**src/rtl/rs_alu_bank_if.sv**
```systemverilog
// rs_alu_bank_if
//   Bundles the issue, CDB and dispatch signals of the ALU reservation
//   station bank so that the issuing side and the bank share one port.
//
//   Issue side : issue, ALUControl_in, q1_in, q2_in, v1_in, v2_in
//                -> issue_ready, issue_tag, overflow
//   CDB        : cdb[40] valid, cdb[39:32] tag, cdb[31:0] value
//   Dispatch   : disp_valid, disp_ALUControl, disp_v1, disp_v2, disp_tag
//                <- disp_ready
//
//   master : the issuing / ALU / CDB side (drives issue, operands, cdb,
//            disp_ready)
//   slave  : the reservation station bank itself
interface rs_alu_bank_if;

  logic        issue;
  logic        issue_ready;
  logic [7:0]  issue_tag;
  logic [3:0]  ALUControl_in;
  logic [7:0]  q1_in;
  logic [7:0]  q2_in;
  logic [31:0] v1_in;
  logic [31:0] v2_in;

  logic [40:0] cdb;

  logic        disp_valid;
  logic        disp_ready;
  logic [3:0]  disp_ALUControl;
  logic [31:0] disp_v1;
  logic [31:0] disp_v2;
  logic [7:0]  disp_tag;

  logic        overflow;

  modport master (
    output issue,
    output ALUControl_in,
    output q1_in,
    output q2_in,
    output v1_in,
    output v2_in,
    output cdb,
    output disp_ready,
    input  issue_ready,
    input  issue_tag,
    input  disp_valid,
    input  disp_ALUControl,
    input  disp_v1,
    input  disp_v2,
    input  disp_tag,
    input  overflow
  );

  modport slave (
    input  issue,
    input  ALUControl_in,
    input  q1_in,
    input  q2_in,
    input  v1_in,
    input  v2_in,
    input  cdb,
    input  disp_ready,
    output issue_ready,
    output issue_tag,
    output disp_valid,
    output disp_ALUControl,
    output disp_v1,
    output disp_v2,
    output disp_tag,
    output overflow
  );

endinterface

```
**src/rtl/rs_alu_bank.sv**
```systemverilog
// rs_alu_bank
//   Multi-entry ALU reservation station. Each of the DEPTH entries owns the
//   fixed tag TAG_BASE+i. Entries snoop the CDB for missing operands, the
//   oldest READY entry is presented to the ALU over a valid/ready handshake,
//   and an entry is only released when its own result is seen on the CDB,
//   so a tag can never be handed out twice while its result is in flight.
//
//   Ports:
//     clk   - clock, all state updates on the rising edge
//     rst_n - asynchronous active-low reset
//     bus   - rs_alu_bank_if.slave (issue, CDB snoop and dispatch signals)
//
//   Parameters:
//     DEPTH    - number of entries (2..16)
//     TAG_BASE - tag of entry 0; tag 0 means "operand ready"
module rs_alu_bank #(
  parameter int         DEPTH    = 4,
  parameter logic [7:0] TAG_BASE = 8'h01
) (
  input  logic          clk,
  input  logic          rst_n,
  rs_alu_bank_if.slave  bus
);

  localparam int IDX_W = (DEPTH > 1) ? $clog2(DEPTH) : 1;

  localparam logic [1:0] ST_FREE  = 2'd0;
  localparam logic [1:0] ST_WAIT  = 2'd1;
  localparam logic [1:0] ST_READY = 2'd2;
  localparam logic [1:0] ST_EXEC  = 2'd3;

  // Registered per-entry state
  logic [1:0]       state   [DEPTH];
  logic [3:0]       alu_q   [DEPTH];
  logic [7:0]       q1_q    [DEPTH];
  logic [7:0]       q2_q    [DEPTH];
  logic [31:0]      v1_q    [DEPTH];
  logic [31:0]      v2_q    [DEPTH];
  // age_q[i][j] = 1 means entry j is older than entry i
  logic [DEPTH-1:0] age_q   [DEPTH];
  logic             overflow_q;

  // Next-state values
  logic [1:0]       state_d [DEPTH];
  logic [3:0]       alu_d   [DEPTH];
  logic [7:0]       q1_d    [DEPTH];
  logic [7:0]       q2_d    [DEPTH];
  logic [31:0]      v1_d    [DEPTH];
  logic [31:0]      v2_d    [DEPTH];
  logic [DEPTH-1:0] age_d   [DEPTH];

  logic [DEPTH-1:0] free_vec;
  logic [DEPTH-1:0] ready_vec;
  logic [DEPTH-1:0] busy_vec;

  logic             alloc_found;
  logic [IDX_W-1:0] alloc_idx;
  logic             sel_found;
  logic [IDX_W-1:0] sel_idx;

  logic             issue_fire;
  logic             disp_fire;

  logic             cdb_valid;
  logic [7:0]       cdb_tag;
  logic [31:0]      cdb_value;

  // Issue-time operands after the same-cycle CDB bypass
  logic [7:0]       q1_byp;
  logic [7:0]       q2_byp;
  logic [31:0]      v1_byp;
  logic [31:0]      v2_byp;

  assign cdb_valid = bus.cdb[40];
  assign cdb_tag   = bus.cdb[39:32];
  assign cdb_value = bus.cdb[31:0];

  // Per-entry status vectors derived purely from registered state
  always_comb begin
    free_vec  = '0;
    ready_vec = '0;
    busy_vec  = '0;
    for (int i = 0; i < DEPTH; i++) begin
      free_vec[i]  = (state[i] == ST_FREE);
      ready_vec[i] = (state[i] == ST_READY);
      busy_vec[i]  = (state[i] != ST_FREE);
    end
  end

  // Lowest-index FREE entry is the allocation target
  always_comb begin
    alloc_found = 1'b0;
    alloc_idx   = '0;
    for (int i = DEPTH - 1; i >= 0; i--) begin
      if (free_vec[i]) begin
        alloc_found = 1'b1;
        alloc_idx   = IDX_W'(i);
      end
    end
  end

  // Oldest READY entry: READY with no older READY entry in its age row.
  // The priority scan only matters if the matrix were ever inconsistent.
  always_comb begin
    sel_found = 1'b0;
    sel_idx   = '0;
    for (int i = DEPTH - 1; i >= 0; i--) begin
      if (ready_vec[i] && ((age_q[i] & ready_vec) == '0)) begin
        sel_found = 1'b1;
        sel_idx   = IDX_W'(i);
      end
    end
  end

  assign issue_fire = bus.issue && alloc_found;
  assign disp_fire  = sel_found && bus.disp_ready;

  assign bus.issue_ready     = alloc_found;
  assign bus.issue_tag       = alloc_found ? (TAG_BASE + 8'(alloc_idx)) : 8'h00;
  assign bus.overflow        = overflow_q;

  assign bus.disp_valid      = sel_found;
  assign bus.disp_ALUControl = sel_found ? alu_q[sel_idx] : 4'h0;
  assign bus.disp_v1         = sel_found ? v1_q[sel_idx]  : 32'h0;
  assign bus.disp_v2         = sel_found ? v2_q[sel_idx]  : 32'h0;
  assign bus.disp_tag        = sel_found ? (TAG_BASE + 8'(sel_idx)) : 8'h00;

  // Same-cycle bypass: an operand being broadcast right now is captured at
  // issue so it is never missed between issue and the first snoop.
  always_comb begin
    q1_byp = bus.q1_in;
    v1_byp = bus.v1_in;
    q2_byp = bus.q2_in;
    v2_byp = bus.v2_in;
    if (cdb_valid && (bus.q1_in != 8'h00) && (cdb_tag == bus.q1_in)) begin
      q1_byp = 8'h00;
      v1_byp = cdb_value;
    end
    if (cdb_valid && (bus.q2_in != 8'h00) && (cdb_tag == bus.q2_in)) begin
      q2_byp = 8'h00;
      v2_byp = cdb_value;
    end
  end

  // Next-state for every entry: wakeup, dispatch, completion, then the
  // allocation overlays the lowest FREE entry (which none of the other
  // events can touch, since they only act on non-FREE entries).
  always_comb begin
    for (int i = 0; i < DEPTH; i++) begin
      state_d[i] = state[i];
      alu_d[i]   = alu_q[i];
      q1_d[i]    = q1_q[i];
      q2_d[i]    = q2_q[i];
      v1_d[i]    = v1_q[i];
      v2_d[i]    = v2_q[i];
      age_d[i]   = age_q[i];
    end

    for (int i = 0; i < DEPTH; i++) begin
      case (state[i])
        ST_WAIT: begin
          if (cdb_valid && (q1_q[i] != 8'h00) && (cdb_tag == q1_q[i])) begin
            q1_d[i] = 8'h00;
            v1_d[i] = cdb_value;
          end
          if (cdb_valid && (q2_q[i] != 8'h00) && (cdb_tag == q2_q[i])) begin
            q2_d[i] = 8'h00;
            v2_d[i] = cdb_value;
          end
          if ((q1_d[i] == 8'h00) && (q2_d[i] == 8'h00)) begin
            state_d[i] = ST_READY;
          end
        end
        ST_READY: begin
          if (disp_fire && (sel_idx == IDX_W'(i))) begin
            state_d[i] = ST_EXEC;
          end
        end
        ST_EXEC: begin
          if (cdb_valid && (cdb_tag == (TAG_BASE + 8'(i)))) begin
            state_d[i] = ST_FREE;
          end
        end
        default: begin
        end
      endcase
    end

    if (issue_fire) begin
      alu_d[alloc_idx] = bus.ALUControl_in;
      q1_d[alloc_idx]  = q1_byp;
      q2_d[alloc_idx]  = q2_byp;
      v1_d[alloc_idx]  = v1_byp;
      v2_d[alloc_idx]  = v2_byp;
      if ((q1_byp == 8'h00) && (q2_byp == 8'h00)) begin
        state_d[alloc_idx] = ST_READY;
      end else begin
        state_d[alloc_idx] = ST_WAIT;
      end
      // The new entry is younger than everything currently held; its
      // column is cleared so stale bits from a previous occupant of this
      // slot never make it look older than entries still in the bank.
      for (int k = 0; k < DEPTH; k++) begin
        age_d[k][alloc_idx] = 1'b0;
      end
      age_d[alloc_idx] = busy_vec;
    end
  end

  // Entry storage and age matrix
  always_ff @(posedge clk or negedge rst_n) begin
    if (!rst_n) begin
      for (int i = 0; i < DEPTH; i++) begin
        state[i] <= ST_FREE;
        alu_q[i] <= 4'h0;
        q1_q[i]  <= 8'h00;
        q2_q[i]  <= 8'h00;
        v1_q[i]  <= 32'h0;
        v2_q[i]  <= 32'h0;
        age_q[i] <= '0;
      end
    end else begin
      for (int i = 0; i < DEPTH; i++) begin
        state[i] <= state_d[i];
        alu_q[i] <= alu_d[i];
        q1_q[i]  <= q1_d[i];
        q2_q[i]  <= q2_d[i];
        v1_q[i]  <= v1_d[i];
        v2_q[i]  <= v2_d[i];
        age_q[i] <= age_d[i];
      end
    end
  end

  // Sticky flag for an issue attempt made while the bank was full
  always_ff @(posedge clk or negedge rst_n) begin
    if (!rst_n) begin
      overflow_q <= 1'b0;
    end else if (bus.issue && !alloc_found) begin
      overflow_q <= 1'b1;
    end
  end

endmodule

```
**src/flat_wrapper.sv**
```systemverilog
// flat-port wrapper written by rule: the top's interface ports become plain ports
module rs_alu_bank_flat 
#(
  parameter int         DEPTH    = 4,
  parameter logic [7:0] TAG_BASE = 8'h01
)
  (clk, rst_n, bus_issue, bus_ALUControl_in, bus_q1_in, bus_q2_in, bus_v1_in, bus_v2_in, bus_cdb, bus_disp_ready, bus_issue_ready, bus_issue_tag, bus_disp_valid, bus_disp_ALUControl, bus_disp_v1, bus_disp_v2, bus_disp_tag, bus_overflow);
  rs_alu_bank_if bus_i ();
  input  logic clk;
  input  logic rst_n;
  input wire logic [$bits(bus_i.issue)-1:0] bus_issue;
  input wire logic [$bits(bus_i.ALUControl_in)-1:0] bus_ALUControl_in;
  input wire logic [$bits(bus_i.q1_in)-1:0] bus_q1_in;
  input wire logic [$bits(bus_i.q2_in)-1:0] bus_q2_in;
  input wire logic [$bits(bus_i.v1_in)-1:0] bus_v1_in;
  input wire logic [$bits(bus_i.v2_in)-1:0] bus_v2_in;
  input wire logic [$bits(bus_i.cdb)-1:0] bus_cdb;
  input wire logic [$bits(bus_i.disp_ready)-1:0] bus_disp_ready;
  output wire logic [$bits(bus_i.issue_ready)-1:0] bus_issue_ready;
  output wire logic [$bits(bus_i.issue_tag)-1:0] bus_issue_tag;
  output wire logic [$bits(bus_i.disp_valid)-1:0] bus_disp_valid;
  output wire logic [$bits(bus_i.disp_ALUControl)-1:0] bus_disp_ALUControl;
  output wire logic [$bits(bus_i.disp_v1)-1:0] bus_disp_v1;
  output wire logic [$bits(bus_i.disp_v2)-1:0] bus_disp_v2;
  output wire logic [$bits(bus_i.disp_tag)-1:0] bus_disp_tag;
  output wire logic [$bits(bus_i.overflow)-1:0] bus_overflow;
  assign bus_i.issue = bus_issue;
  assign bus_i.ALUControl_in = bus_ALUControl_in;
  assign bus_i.q1_in = bus_q1_in;
  assign bus_i.q2_in = bus_q2_in;
  assign bus_i.v1_in = bus_v1_in;
  assign bus_i.v2_in = bus_v2_in;
  assign bus_i.cdb = bus_cdb;
  assign bus_i.disp_ready = bus_disp_ready;
  assign bus_issue_ready = bus_i.issue_ready;
  assign bus_issue_tag = bus_i.issue_tag;
  assign bus_disp_valid = bus_i.disp_valid;
  assign bus_disp_ALUControl = bus_i.disp_ALUControl;
  assign bus_disp_v1 = bus_i.disp_v1;
  assign bus_disp_v2 = bus_i.disp_v2;
  assign bus_disp_tag = bus_i.disp_tag;
  assign bus_overflow = bus_i.overflow;
  rs_alu_bank #(.DEPTH(DEPTH), .TAG_BASE(TAG_BASE)) u_core (.clk(clk), .rst_n(rst_n), .bus(bus_i));
endmodule
```
**config.mk**
```make
export PLATFORM = asap7
export DESIGN_NAME = rs_alu_bank_flat
export DESIGN_NICKNAME = d
export VERILOG_FILES = /design/src/rtl/rs_alu_bank_if.sv /design/src/rtl/rs_alu_bank.sv /design/src/flat_wrapper.sv
export SDC_FILE = /design/constraint.sdc
export NUM_CORES = 1
export LEC_CHECK = 0
export ABC_AREA = 1
export BUFFER_PORTS_ARGS = -buffer_cell BUFx2_ASAP7_75t_R
export CORE_MARGIN = 1
export CORE_UTILIZATION = 62
export CORNER = TC
export CTS_CLUSTER_DIAMETER = 50
export DETAILED_ROUTE_END_ITERATION = 6
export PLACE_DENSITY = 0.83
export SLEW_MARGIN = 20
export SYNTH_ARGS = -nofsm -noshare
export SYNTH_HDL_FRONTEND = slang
export SYNTH_SLANG_ARGS = --single-unit
```
**constraint.sdc**
```tcl
# times in ps, capacitances in fF
create_clock -name clk -period 460 [get_ports clk]
set_input_delay 92 -clock clk [delete_from_list [all_inputs] [get_ports clk]]
set_output_delay 92 -clock clk [all_outputs]
set_load 2 [all_outputs]
```
==> metrics.yaml, run 1 <==
yosys:
  ys_ff_latch: 361
  synth_cell_types: 36
  synth_top_area_share: 0.309
  yosysSeqAreaShare: 0.309
  synth_most_common_cell: "OAI21x1"
  synth-main-ff-cell: "DFFASRHQNx1"
  postSynthAreaPerCell_um2: 0.134
  syn_inst: 3308
  yosys-top-cells-area: "DFFASRHQNx1 (31%), NAND3x1 (14%), OAI21x1 (11%)"
  yosysTopAreaCell: "DFFASRHQNx1"
  synth_common_cells: "OAI21x1 (432), INVx1 (409), AOI21x1 (408)"
  yosys_warnings: 1
  netlist_area_um2: 443
  synth-async-reset-ratio: 1.00
cts:
  cts_tree: "done"
  clk_latency_ps: 97
  clk_pin_slew_ps: 19
  cts_made_buffers: 21
  cts.sinks: 361
  cts_htree_levels: 1
  cts_buffer_depth: 3
  clockRootBuffer: "BUFx8"
power:
  power.total_mw: 3.30
  p_leak_nw: 384
  powerDensity_mw_per_mm2: 6660
  peakVddDrop_mv: 4.96
die:
  core_area_um2: 706
  die_w_um: 28.7
  start_util: 0.627
  die_h_um: 28.7
  io_pins: 216
  num_rows: 98
  dieArea_um2: 825
timing:
  fin_ws_ps: -109
  clock_skew_ps: 9.98
  final.setup.tns_ps: -9559
  final-hold-violation-count: 0
  relSlewSlack: -0.806
  finalSetupViolCount: 127
  clock.fmax_ghz: 1.76
  worstMarginPinSlew_ps: 578
  maxSlewViolCount: 86
  timing.final.crit_period_ps: 569
  rsz0062_at_grt: "true"
  min_period_over_period: 1.24
setup_path:
  critical_path.max_stage_delay_ps: 80
  path_max_fanout: 105
  critical_path.top_delay_family: "simple AND/OR/NAND/NOR gates"
  startpoint: "u_core.state[6]"
  path_class: "reg2reg"
  required_ps: 548
  critPathCaptureType: "register"
  worst-path-buf-inv: 4
  arrival_ps: 656
  rr_startpoint: "u_core.state[6]"
  path_cells: "BUFx3 > BUFx3 > AND2x4 > INVx1 > AND3x1 > BUFx24 > NOR2x1 > NAND3x1 > NAND3x1"
  cp-start-kind: "register"
  slowest_stage: "DFFASRHQNx1"
placed_design:
  place_hpwl_um: 7880
  dpl-instance-area_um2: 475
  gp_congestion: 0.618
  port-buffer-count: 205
global_route:
  m4_usage: 0.0476
  grt_usage: 0.171
  use_m3: 0.359
  grt_pass1_vias: 30100
  grt.m2_usage: 0.396
  grt-busiest-layer: "M2"
  grt.overflow.total: 0
  grt_max_degree: 106
  grt_pass1_wl_um: 17700
min_path:
  holdCritPathClass: "in2async"
job:
  drv_cap: 0
run_status:
  violations: "max-slew violations, negative setup slack"
  status: "complete, but fails checks"
finish:
  synthToLayoutAreaGrowth_pct: 12.1
  drive_gt1_frac: 0.158
  nNetsFinal: 3932
  design_area_um2: 496
  diodes: 0
routing:
  drtPass1Iterations: 6
  drt-total-wl_um: 12000
  drtIter0Drc: 859
  drc: 0
  viasPerCell: 8.36
  ant_nets: 0
  wire_per_inst_um: 2.96
  via_count: 33900
-- sequential cells by signal, summed over array words and instances, names as in the netlist --
name and flops:
u_core.v1_q 128, u_core.v2_q 128, u_core.q1_q 32, u_core.q2_q 32, u_core.age_q 16, u_core.alu_q 16, u_core.state 8, u_core.bus.overflow 1
-- stage by stage --
stage,std cells,utilization,hold WS [ps],worst slack [ps]
final,4063,0.703,6.06,-109
after global routing,4063,0.703,5.82,-101
after CTS,4041,0.697,4.32,-61.7
after detailed placement,3976,0.673,59.0,5.00
after global placement,3976,0.673,58.8,10.9
after floorplan,3677,-,54.3,45.9
-- timing repair --
action,4_1_cts,5_1_grt
hold buffers,0,0
setup buffers,17,17
resized for setup,141,42
setup endpoints to repair,70,72
pin swaps,35,58
cloned,11,6
-- power by group --
| part | internal, mW | switching, mW |
|---|---|---|
| sequential | 1.05 | 0.227 |
| clock | 0.340 | 0.358 |
| combinational | 0.537 | 0.792 |
| total | 1.92 | 1.38 |
-- layer usage --
| layer | vias up | wire, µm |
|---|---|---|
| M1 | 11600 | - |
| M2 | 18500 | 3470 |
| M3 | 3464 | 6080 |
| M4 | 387 | 2090 |
| M5 | 10 | 371 |
| M6 | 0 | 6 |
| M7 | - | 0 |
-- final timing paths --
| path | cells after the start | slack, ps | endpoint |
|---|---|---|---|
| worst max-delay path | 9 | -109 | u_core.v1_q[90] |
| worst min-delay path | 1 | 6 | u_core.v2_q[59] |
| worst max register to register | 9 | -109 | u_core.v1_q[90] |
| worst min register to register | 1 | 59 | u_core.age_q[15] |
| max in group asynchronous | 2 | 302 | u_core.bus.overflow |
| min in group clk | 2 | 21 | u_core.alu_q[5] |
-- cell families after synthesis --
group,share of synthesized area
compound gates,0.262
xor+xnor,0.0207
buf+inv,0.0947
flops,0.309
other cells,0.000198
simple gates,0.313
-- layout by cell type, fill, tap and decap left out, types with 35 or more instances in the layout --
| cell type | count |
|---|---|
| OR4x1 | 68 |
| DFFASRHQNx1 | 361 |
| BUFx12f | 35 |
| AOI21x1 | 408 |
| BUFx6f | 53 |
| OA21x2 | 41 |
| NAND3x1 | 397 |
| OAI21x1 | 432 |
| BUFx3 | 146 |
| TIEHIx1 | 361 |
| NOR2x1 | 156 |
| BUFx2 | 141 |
| NAND2x1 | 399 |
| OAI22x1 | 40 |
| INVx1 | 404 |
| NOR3x1 | 48 |
-- cell type report --
type,count,area (µm²)
timing repair buffer,392,44.4
fill,3442,210
tie,371,16.2
multi-input combinational,2232,264
tap,246,7.17
inverter,424,18.9
clock buffer,26,7.16
sequential,361,137
clock inverter,11,1.01
Power figures use the tool's default switching activity.
==> run 2, diff against run 1 <==
TNS_END_PERCENT = 50   (was not set)
==> metrics.yaml, run 2 (same netlist as run 1, synthesis figures left out) <==
run_status:
  status: "complete, but fails checks"
  violations: "max-slew violations, negative setup slack"
finish:
  final_cells: 4063  # unchanged
  reg_top3: "u_core.v1_q: 128 flops, u_core.v2_q: 128 flops"
  drive_gt1_frac: 0.157  # -0.000262
  layout_common_cells: "OAI21x1 (432), AOI21x1 (408), INVx1 (404), NAND2x1 (400), NAND3x1 (397)"
  diodes: 0  # unchanged
  nNetsFinal: 3932  # unchanged
  n_fill_cell: 3446  # +0.12%
  synthToLayoutAreaGrowth_pct: 12.0  # about the same
  layout_commonest_cell: "OAI21x1"
global_route:
  grt_usage: 0.171  # about the same
  grt_max_degree: 106  # unchanged
  grt_pass1_wl_um: 17700  # about the same
  grt_pass1_vias: 30100  # -0.13%
  grt.overflow.total: 0  # unchanged
timing:
  timing.final.crit_period_ps: 559  # -9.28 ps
  finalSetupViolCount: 125  # -1.6%
  clock.fmax_ghz: 1.79  # +1.7%
  clock_skew_ps: 9.49  # -0.486 ps
  relSlewSlack: -0.688  # +0.118
  min_period_over_period: 1.22  # -0.0202
  worstMarginPinSlew_ps: 540  # -37.6 ps
  final.setup.tns_ps: -8643  # +916 ps
  maxSlewViolCount: 81  # -5.8%
  final-hold-violation-count: 0  # unchanged
  rsz0062_at_grt: "true"
  fin_ws_ps: -99.3  # +9.28 ps
die:
  start_util: 0.627  # unchanged
  dieArea_um2: 825  # unchanged
  die_w_um: 28.7  # unchanged
  die_h_um: 28.7  # unchanged
  io_pins: 216  # unchanged
  core_area_um2: 706  # unchanged
  num_rows: 98  # unchanged
routing:
  ant_nets: 0  # unchanged
  via_count: 33800  # -0.41%
  drt-total-wl_um: 12000  # -0.20%
  drc: 0  # unchanged
  wire_per_inst_um: 2.95  # -0.20%
  drtIter0Drc: 811  # -5.6%
  viasPerCell: 8.32  # -0.41%
  drtPass1Iterations: 6  # unchanged
setup_path:
  slowest_stage: "DFFASRHQNx1"
  path_cells: "BUFx6f > NOR2x2 > NAND2x1 > NAND2x1 > NOR2x2 > INVx5 > BUFx6f > BUFx16f > AOI21x1 > OAI21x1 > AOI21x1 > BUFx3"
  required_ps: 368  # -180 ps
  critPathCaptureType: "output pin"
  path_class: "reg2out"
  cp-start-kind: "register"
  startpoint: "u_core.state[5]"
  critical_path.top_delay_family: "buffers and inverters"
  worst-path-buf-inv: 5  # +1
  critical_path.max_stage_delay_ps: 68  # -12 ps
  path_max_fanout: 60  # -43%
  rr_startpoint: "u_core.state[6]"
  arrival_ps: 467  # -189 ps
job:
  drv_cap: 0  # unchanged
cts:
  cts_made_buffers: 21  # unchanged
  cts-hold-fix-buffers: 0  # unchanged
  clk_latency_ps: 97  # about the same
  clk_pin_slew_ps: 19  # about the same
  cts.sinks: 361  # unchanged
  cts_tree: "done"
  cts_htree_levels: 1  # unchanged
  clockRootBuffer: "BUFx8"
  cts_buffer_depth: 3  # unchanged
placed_design:
  dp.cells: 3976  # unchanged
  gp_congestion: 0.618  # unchanged
  port-buffer-count: 205  # unchanged
  place_hpwl_um: 7880  # unchanged
power:
  power.total_mw: 3.30  # about the same
  peakVddDrop_mv: 4.97  # +0.32%
  powerDensity_mw_per_mm2: 6650  # about the same
  p_leak_nw: 384  # -0.16%
min_path:
  holdCritPathClass: "in2async"
==> run 2: cell types whose count changed in the layout (fill, tap and decap cells not counted) <==
cell and change:
BUFx2 +6, BUFx6f -1, NAND2x1 +1, BUFx3 -6, NAND2x2 -1, BUFx4f +1
==> run 2: final timing paths <==
kind / to / slack (ps) / cells after the start
max: bus_disp_v2[13] / -99 / 12
min: u_core.v2_q[58] / 2 / 1
max reg2reg: u_core.v1_q[90] / -92 / 9
min reg2reg: u_core.age_q[15] / 59 / 1
max in group asynchronous: u_core.bus.overflow / 298 / 2
min in group clk: u_core.alu_q[5] / 22 / 2
==> run 2: per-stage QoR <==
| step | util | worst slack [ps] | hold slack (ps) | cell area (µm²) |
|---|---|---|---|---|
| floorplan | - | 45.9 | 54.3 | 459 |
| global placement | 0.673 | 10.9 | 58.8 | 475 |
| detailed placement | 0.673 | 5.00 | 59.0 | 475 |
| CTS | 0.697 | -62.0 | 4.32 | 492 |
| global route | 0.702 | -105 | 3.35 | 496 |
| finish | 0.702 | -99.3 | 2.20 | 496 |
==> run 2: area by class of cell <==
class	instances	area (µm²)	area share
multi-input cells	2232	264	0.533
flip-flops and latches	361	137	0.276
repair buffers	392	44.3	0.0893
inverters	424	18.9	0.0382
tie cells	371	16.2	0.0327
well taps	246	7.17	0.0145
clock buffers	26	7.16	0.0144
clock inverters	11	1.01	0.00203
==> run 2: report_power, final <==
part	leakage, nW	total (mW)	internal [mW]	switching (mW)
clock	12.4	0.699	0.340	0.359
combinational	313	1.33	0.536	0.790
sequential	57.9	1.27	1.05	0.226
==> run 2: metal layers <==
metal | wire [µm] | part of all wire | GRT usage | up-vias
M6 | 3 | 0.00025 | 0 | 0
M7 | 0 | 0 | 0 | -
M4 | 2100 | 0.18 | 0.0456 | 339
M1 | - | - | - | 11600
M2 | 3470 | 0.29 | 0.399 | 18500
M3 | 6060 | 0.51 | 0.360 | 3444
M5 | 356 | 0.030 | 0.0297 | 4
==> run 2: timing repair <==
| item | 4_1_cts | 5_1_grt |
|---|---|---|
| endpoints found under the setup margin | 70 | 72 |
| cloned | 11 | 6 |
| resized for setup | 137 | 37 |
| pin swaps | 29 | 46 |
| setup buffers | 17 | 16 |
==> run 3, diff against run 2 <==
CORE_UTILIZATION = 65   (was 62)
PLACE_DENSITY = 0.86   (was 0.83)
REMOVE_ABC_BUFFERS = 1   (was not set)
clock period = 715 ps   (was 460 ps; I/O delays follow)
==> metrics.yaml, run 3 (same netlist as run 1, synthesis figures left out) <==
run_status:
  status: "complete, but fails checks"
  violations: "max-slew violations"
setup_path:
  reg2reg_depth: 8  # -1
  arrival_ps: 559  # +92 ps
  cp-start-kind: "register"
  path_max_fanout: 31  # -48%
  required_ps: 572  # +204 ps
  path_class: "reg2out"
  critPathCaptureType: "output pin"
finish:
  synthToLayoutAreaGrowth_pct: 7.47
  n_fill_cell: 3365  # -2.4%
  drive_gt1_frac: 0.130  # -0.0279
  layout_commonest_cell: "OAI21x1"
  diodes: 0  # unchanged
  postLayoutCoreUtil: 0.705  # +0.00259
  layout_common_cells: "OAI21x1 (432), AOI21x1 (408), INVx1 (406), NAND2x1 (404), NAND3x1 (397)"
  nNetsFinal: 3821  # -2.8%
  reg_top3: "u_core.v1_q: 128 flops, u_core.v2_q: 128 flops"
routing:
  drtPass1Iterations: 6  # unchanged
  drc: 0  # unchanged
  viasPerCell: 8.38  # +0.71%
  ant_nets: 0  # unchanged
  drt-total-wl_um: 11700  # -2.5%
  drtIter0Drc: 867  # +6.9%
  via_count: 33100  # -2.2%
  wire_per_inst_um: 2.96  # +0.47%
cts:
  cts.sinks: 361  # unchanged
  cts-hold-fix-buffers: 0  # unchanged
  clk_pin_slew_ps: 17  # -2 ps
  cts_buffer_depth: 3  # unchanged
  cts_htree_levels: 1  # unchanged
  cts_made_buffers: 21  # unchanged
  clk_latency_ps: 94  # -2 ps
  clockRootBuffer: "BUFx8"
  cts_tree: "done"
power:
  p_leak_nw: 327  # -15%
  power_frac_seq: 0.392  # +0.006
  powerDensity_mw_per_mm2: 4390  # -34%
  power.total_mw: 2.09  # -37%
  switching_share: 0.414  # -0.00284
  p_sw_uw: 864  # -37%
  power_frac_clock: 0.212  # about the same
  comb_power_share: 0.397  # -0.005
  p_int_mw: 1.22  # -36%
  peakVddDrop_mv: 2.58  # -48%
timing:
  relSlewSlack: -0.0354  # +0.653
  final-hold-violation-count: 0  # unchanged
  rsz0062_at_grt: "false"
  clock_skew_ps: 9.11  # -0.388 ps
  min_period_over_period: 0.982
  maxSlewViolCount: 24  # -70%
  worstMarginPinSlew_ps: 331  # -209 ps
  timing.final.crit_period_ps: 702
  clock.fmax_ghz: 1.42
  finalSetupViolCount: 0  # -100%
  final.setup.tns_ps: 0  # +8643 ps
global_route:
  m4_usage: 0.0484  # +0.00281
  use_m3: 0.361  # +0.00156
  grt_pass1_wl_um: 17500  # -1.4%
  grt_max_degree: 133  # +25%
  grt.m2_usage: 0.415  # +0.0157
  grt_usage: 0.175  # +0.00466
  grt-busiest-layer: "M2"
  grt.overflow.total: 0  # unchanged
  grt_pass1_vias: 29700  # -1.2%
die:
  num_rows: 96  # -2.0%
  die_w_um: 28.1  # -2.2%
  io_pins: 216  # unchanged
  dieArea_um2: 789  # -4.3%
  die_h_um: 28.1  # -2.2%
  core_area_um2: 675  # -4.4%
  start_util: 0.656  # +0.0290
placed_design:
  place_hpwl_um: 7400  # -6.0%
  gp_congestion: 0.607  # -1.8%
  port-buffer-count: 205  # unchanged
min_path:
  holdCritPathClass: "in2async"
job:
  drv_cap: 0  # unchanged
==> run 3: cell count changes in the layout (fill, tap and decap cells not counted), sizes merged <==
| cell | change |
|---|---|
| INV | -7 |
| BUF | -106 |
==> run 3: what timing repair did <==
| item | CTS | global route |
|---|---|---|
| setup buffers | 0 | 0 |
| gates resized for setup | 0 | 1 |
| endpoints found under the setup margin | 0 | 37 |
==> run 3: per-stage QoR <==
stage | hold slack [ps] | instance area [µm²] | instances | worst slack [ps]
6_report | 52.1 | 476 | 3945 | 13.1
5_1_grt | 51.7 | 476 | 3945 | 1.32
3_5_place_dp | 57.4 | 467 | 3907 | 113
4_1_cts | 58.0 | 475 | 3942 | 12.2
2_1_floorplan | 54.3 | 436 | 3388 | -729
3_3_place_gp | 57.5 | 467 | 3907 | 119
==> run 3: final timing paths <==
kind | slack [ps] | endpoint | startpoint
max | 13 | bus_disp_v1[27] | u_core.state[0]
min | 52 | u_core.alu_q[3] | rst_n
max reg2reg | 206 | u_core.q1_q[1] | u_core.state[6]
min reg2reg | 59 | u_core.age_q[15] | u_core.age_q[15]
max in group asynchronous | 436 | u_core.v2_q[4] | rst_n
min in group clk | 59 | u_core.age_q[15] | u_core.age_q[15]
==> run 3: final cells by class <==
cell class                      instances  area, µm²  area share
Sequential cell                       361        137       0.288
Tie cell                              371       16.2      0.0341
Tap cell                              241       7.03      0.0148
Timing Repair Buffer                  281       24.9      0.0524
Inverter                              424       18.9      0.0398
Clock inverter                          4      0.306    0.000644
Multi-Input combinational cell       2232        264       0.554
Clock buffer                           31       7.63      0.0160
==> run 3: metal layers <==
metal,vias up,wire [µm]
M1,11300,-
M2,17900,3250
M3,3516,5790
M4,339,2260
M5,8,371
M6,0,12
M7,-,0
==> run 3: critical path: stages, from the launching register on <==
cell         delay (ps)
DFFASRHQNx1          79
INVx2                23
NOR2x2               19
NAND2x1              18
NAND2x1              12
NOR2x1               24
NOR2x1               32
INVx2                16
NOR2x2               36
INVx5                61
BUFx10               57
OAI21x1              19
AOI21x1              14
BUFx2                25
==> run 3: power groups by stage <==
stage	registers (mW)	clock network [mW]	logic, mW
floorplan	0.804	0	0.703
global placement	0.822	0	0.803
detailed placement	0.826	0	0.812
CTS	0.815	0.436	0.816
global route	0.824	0.453	0.859
finish	0.817	0.442	0.827
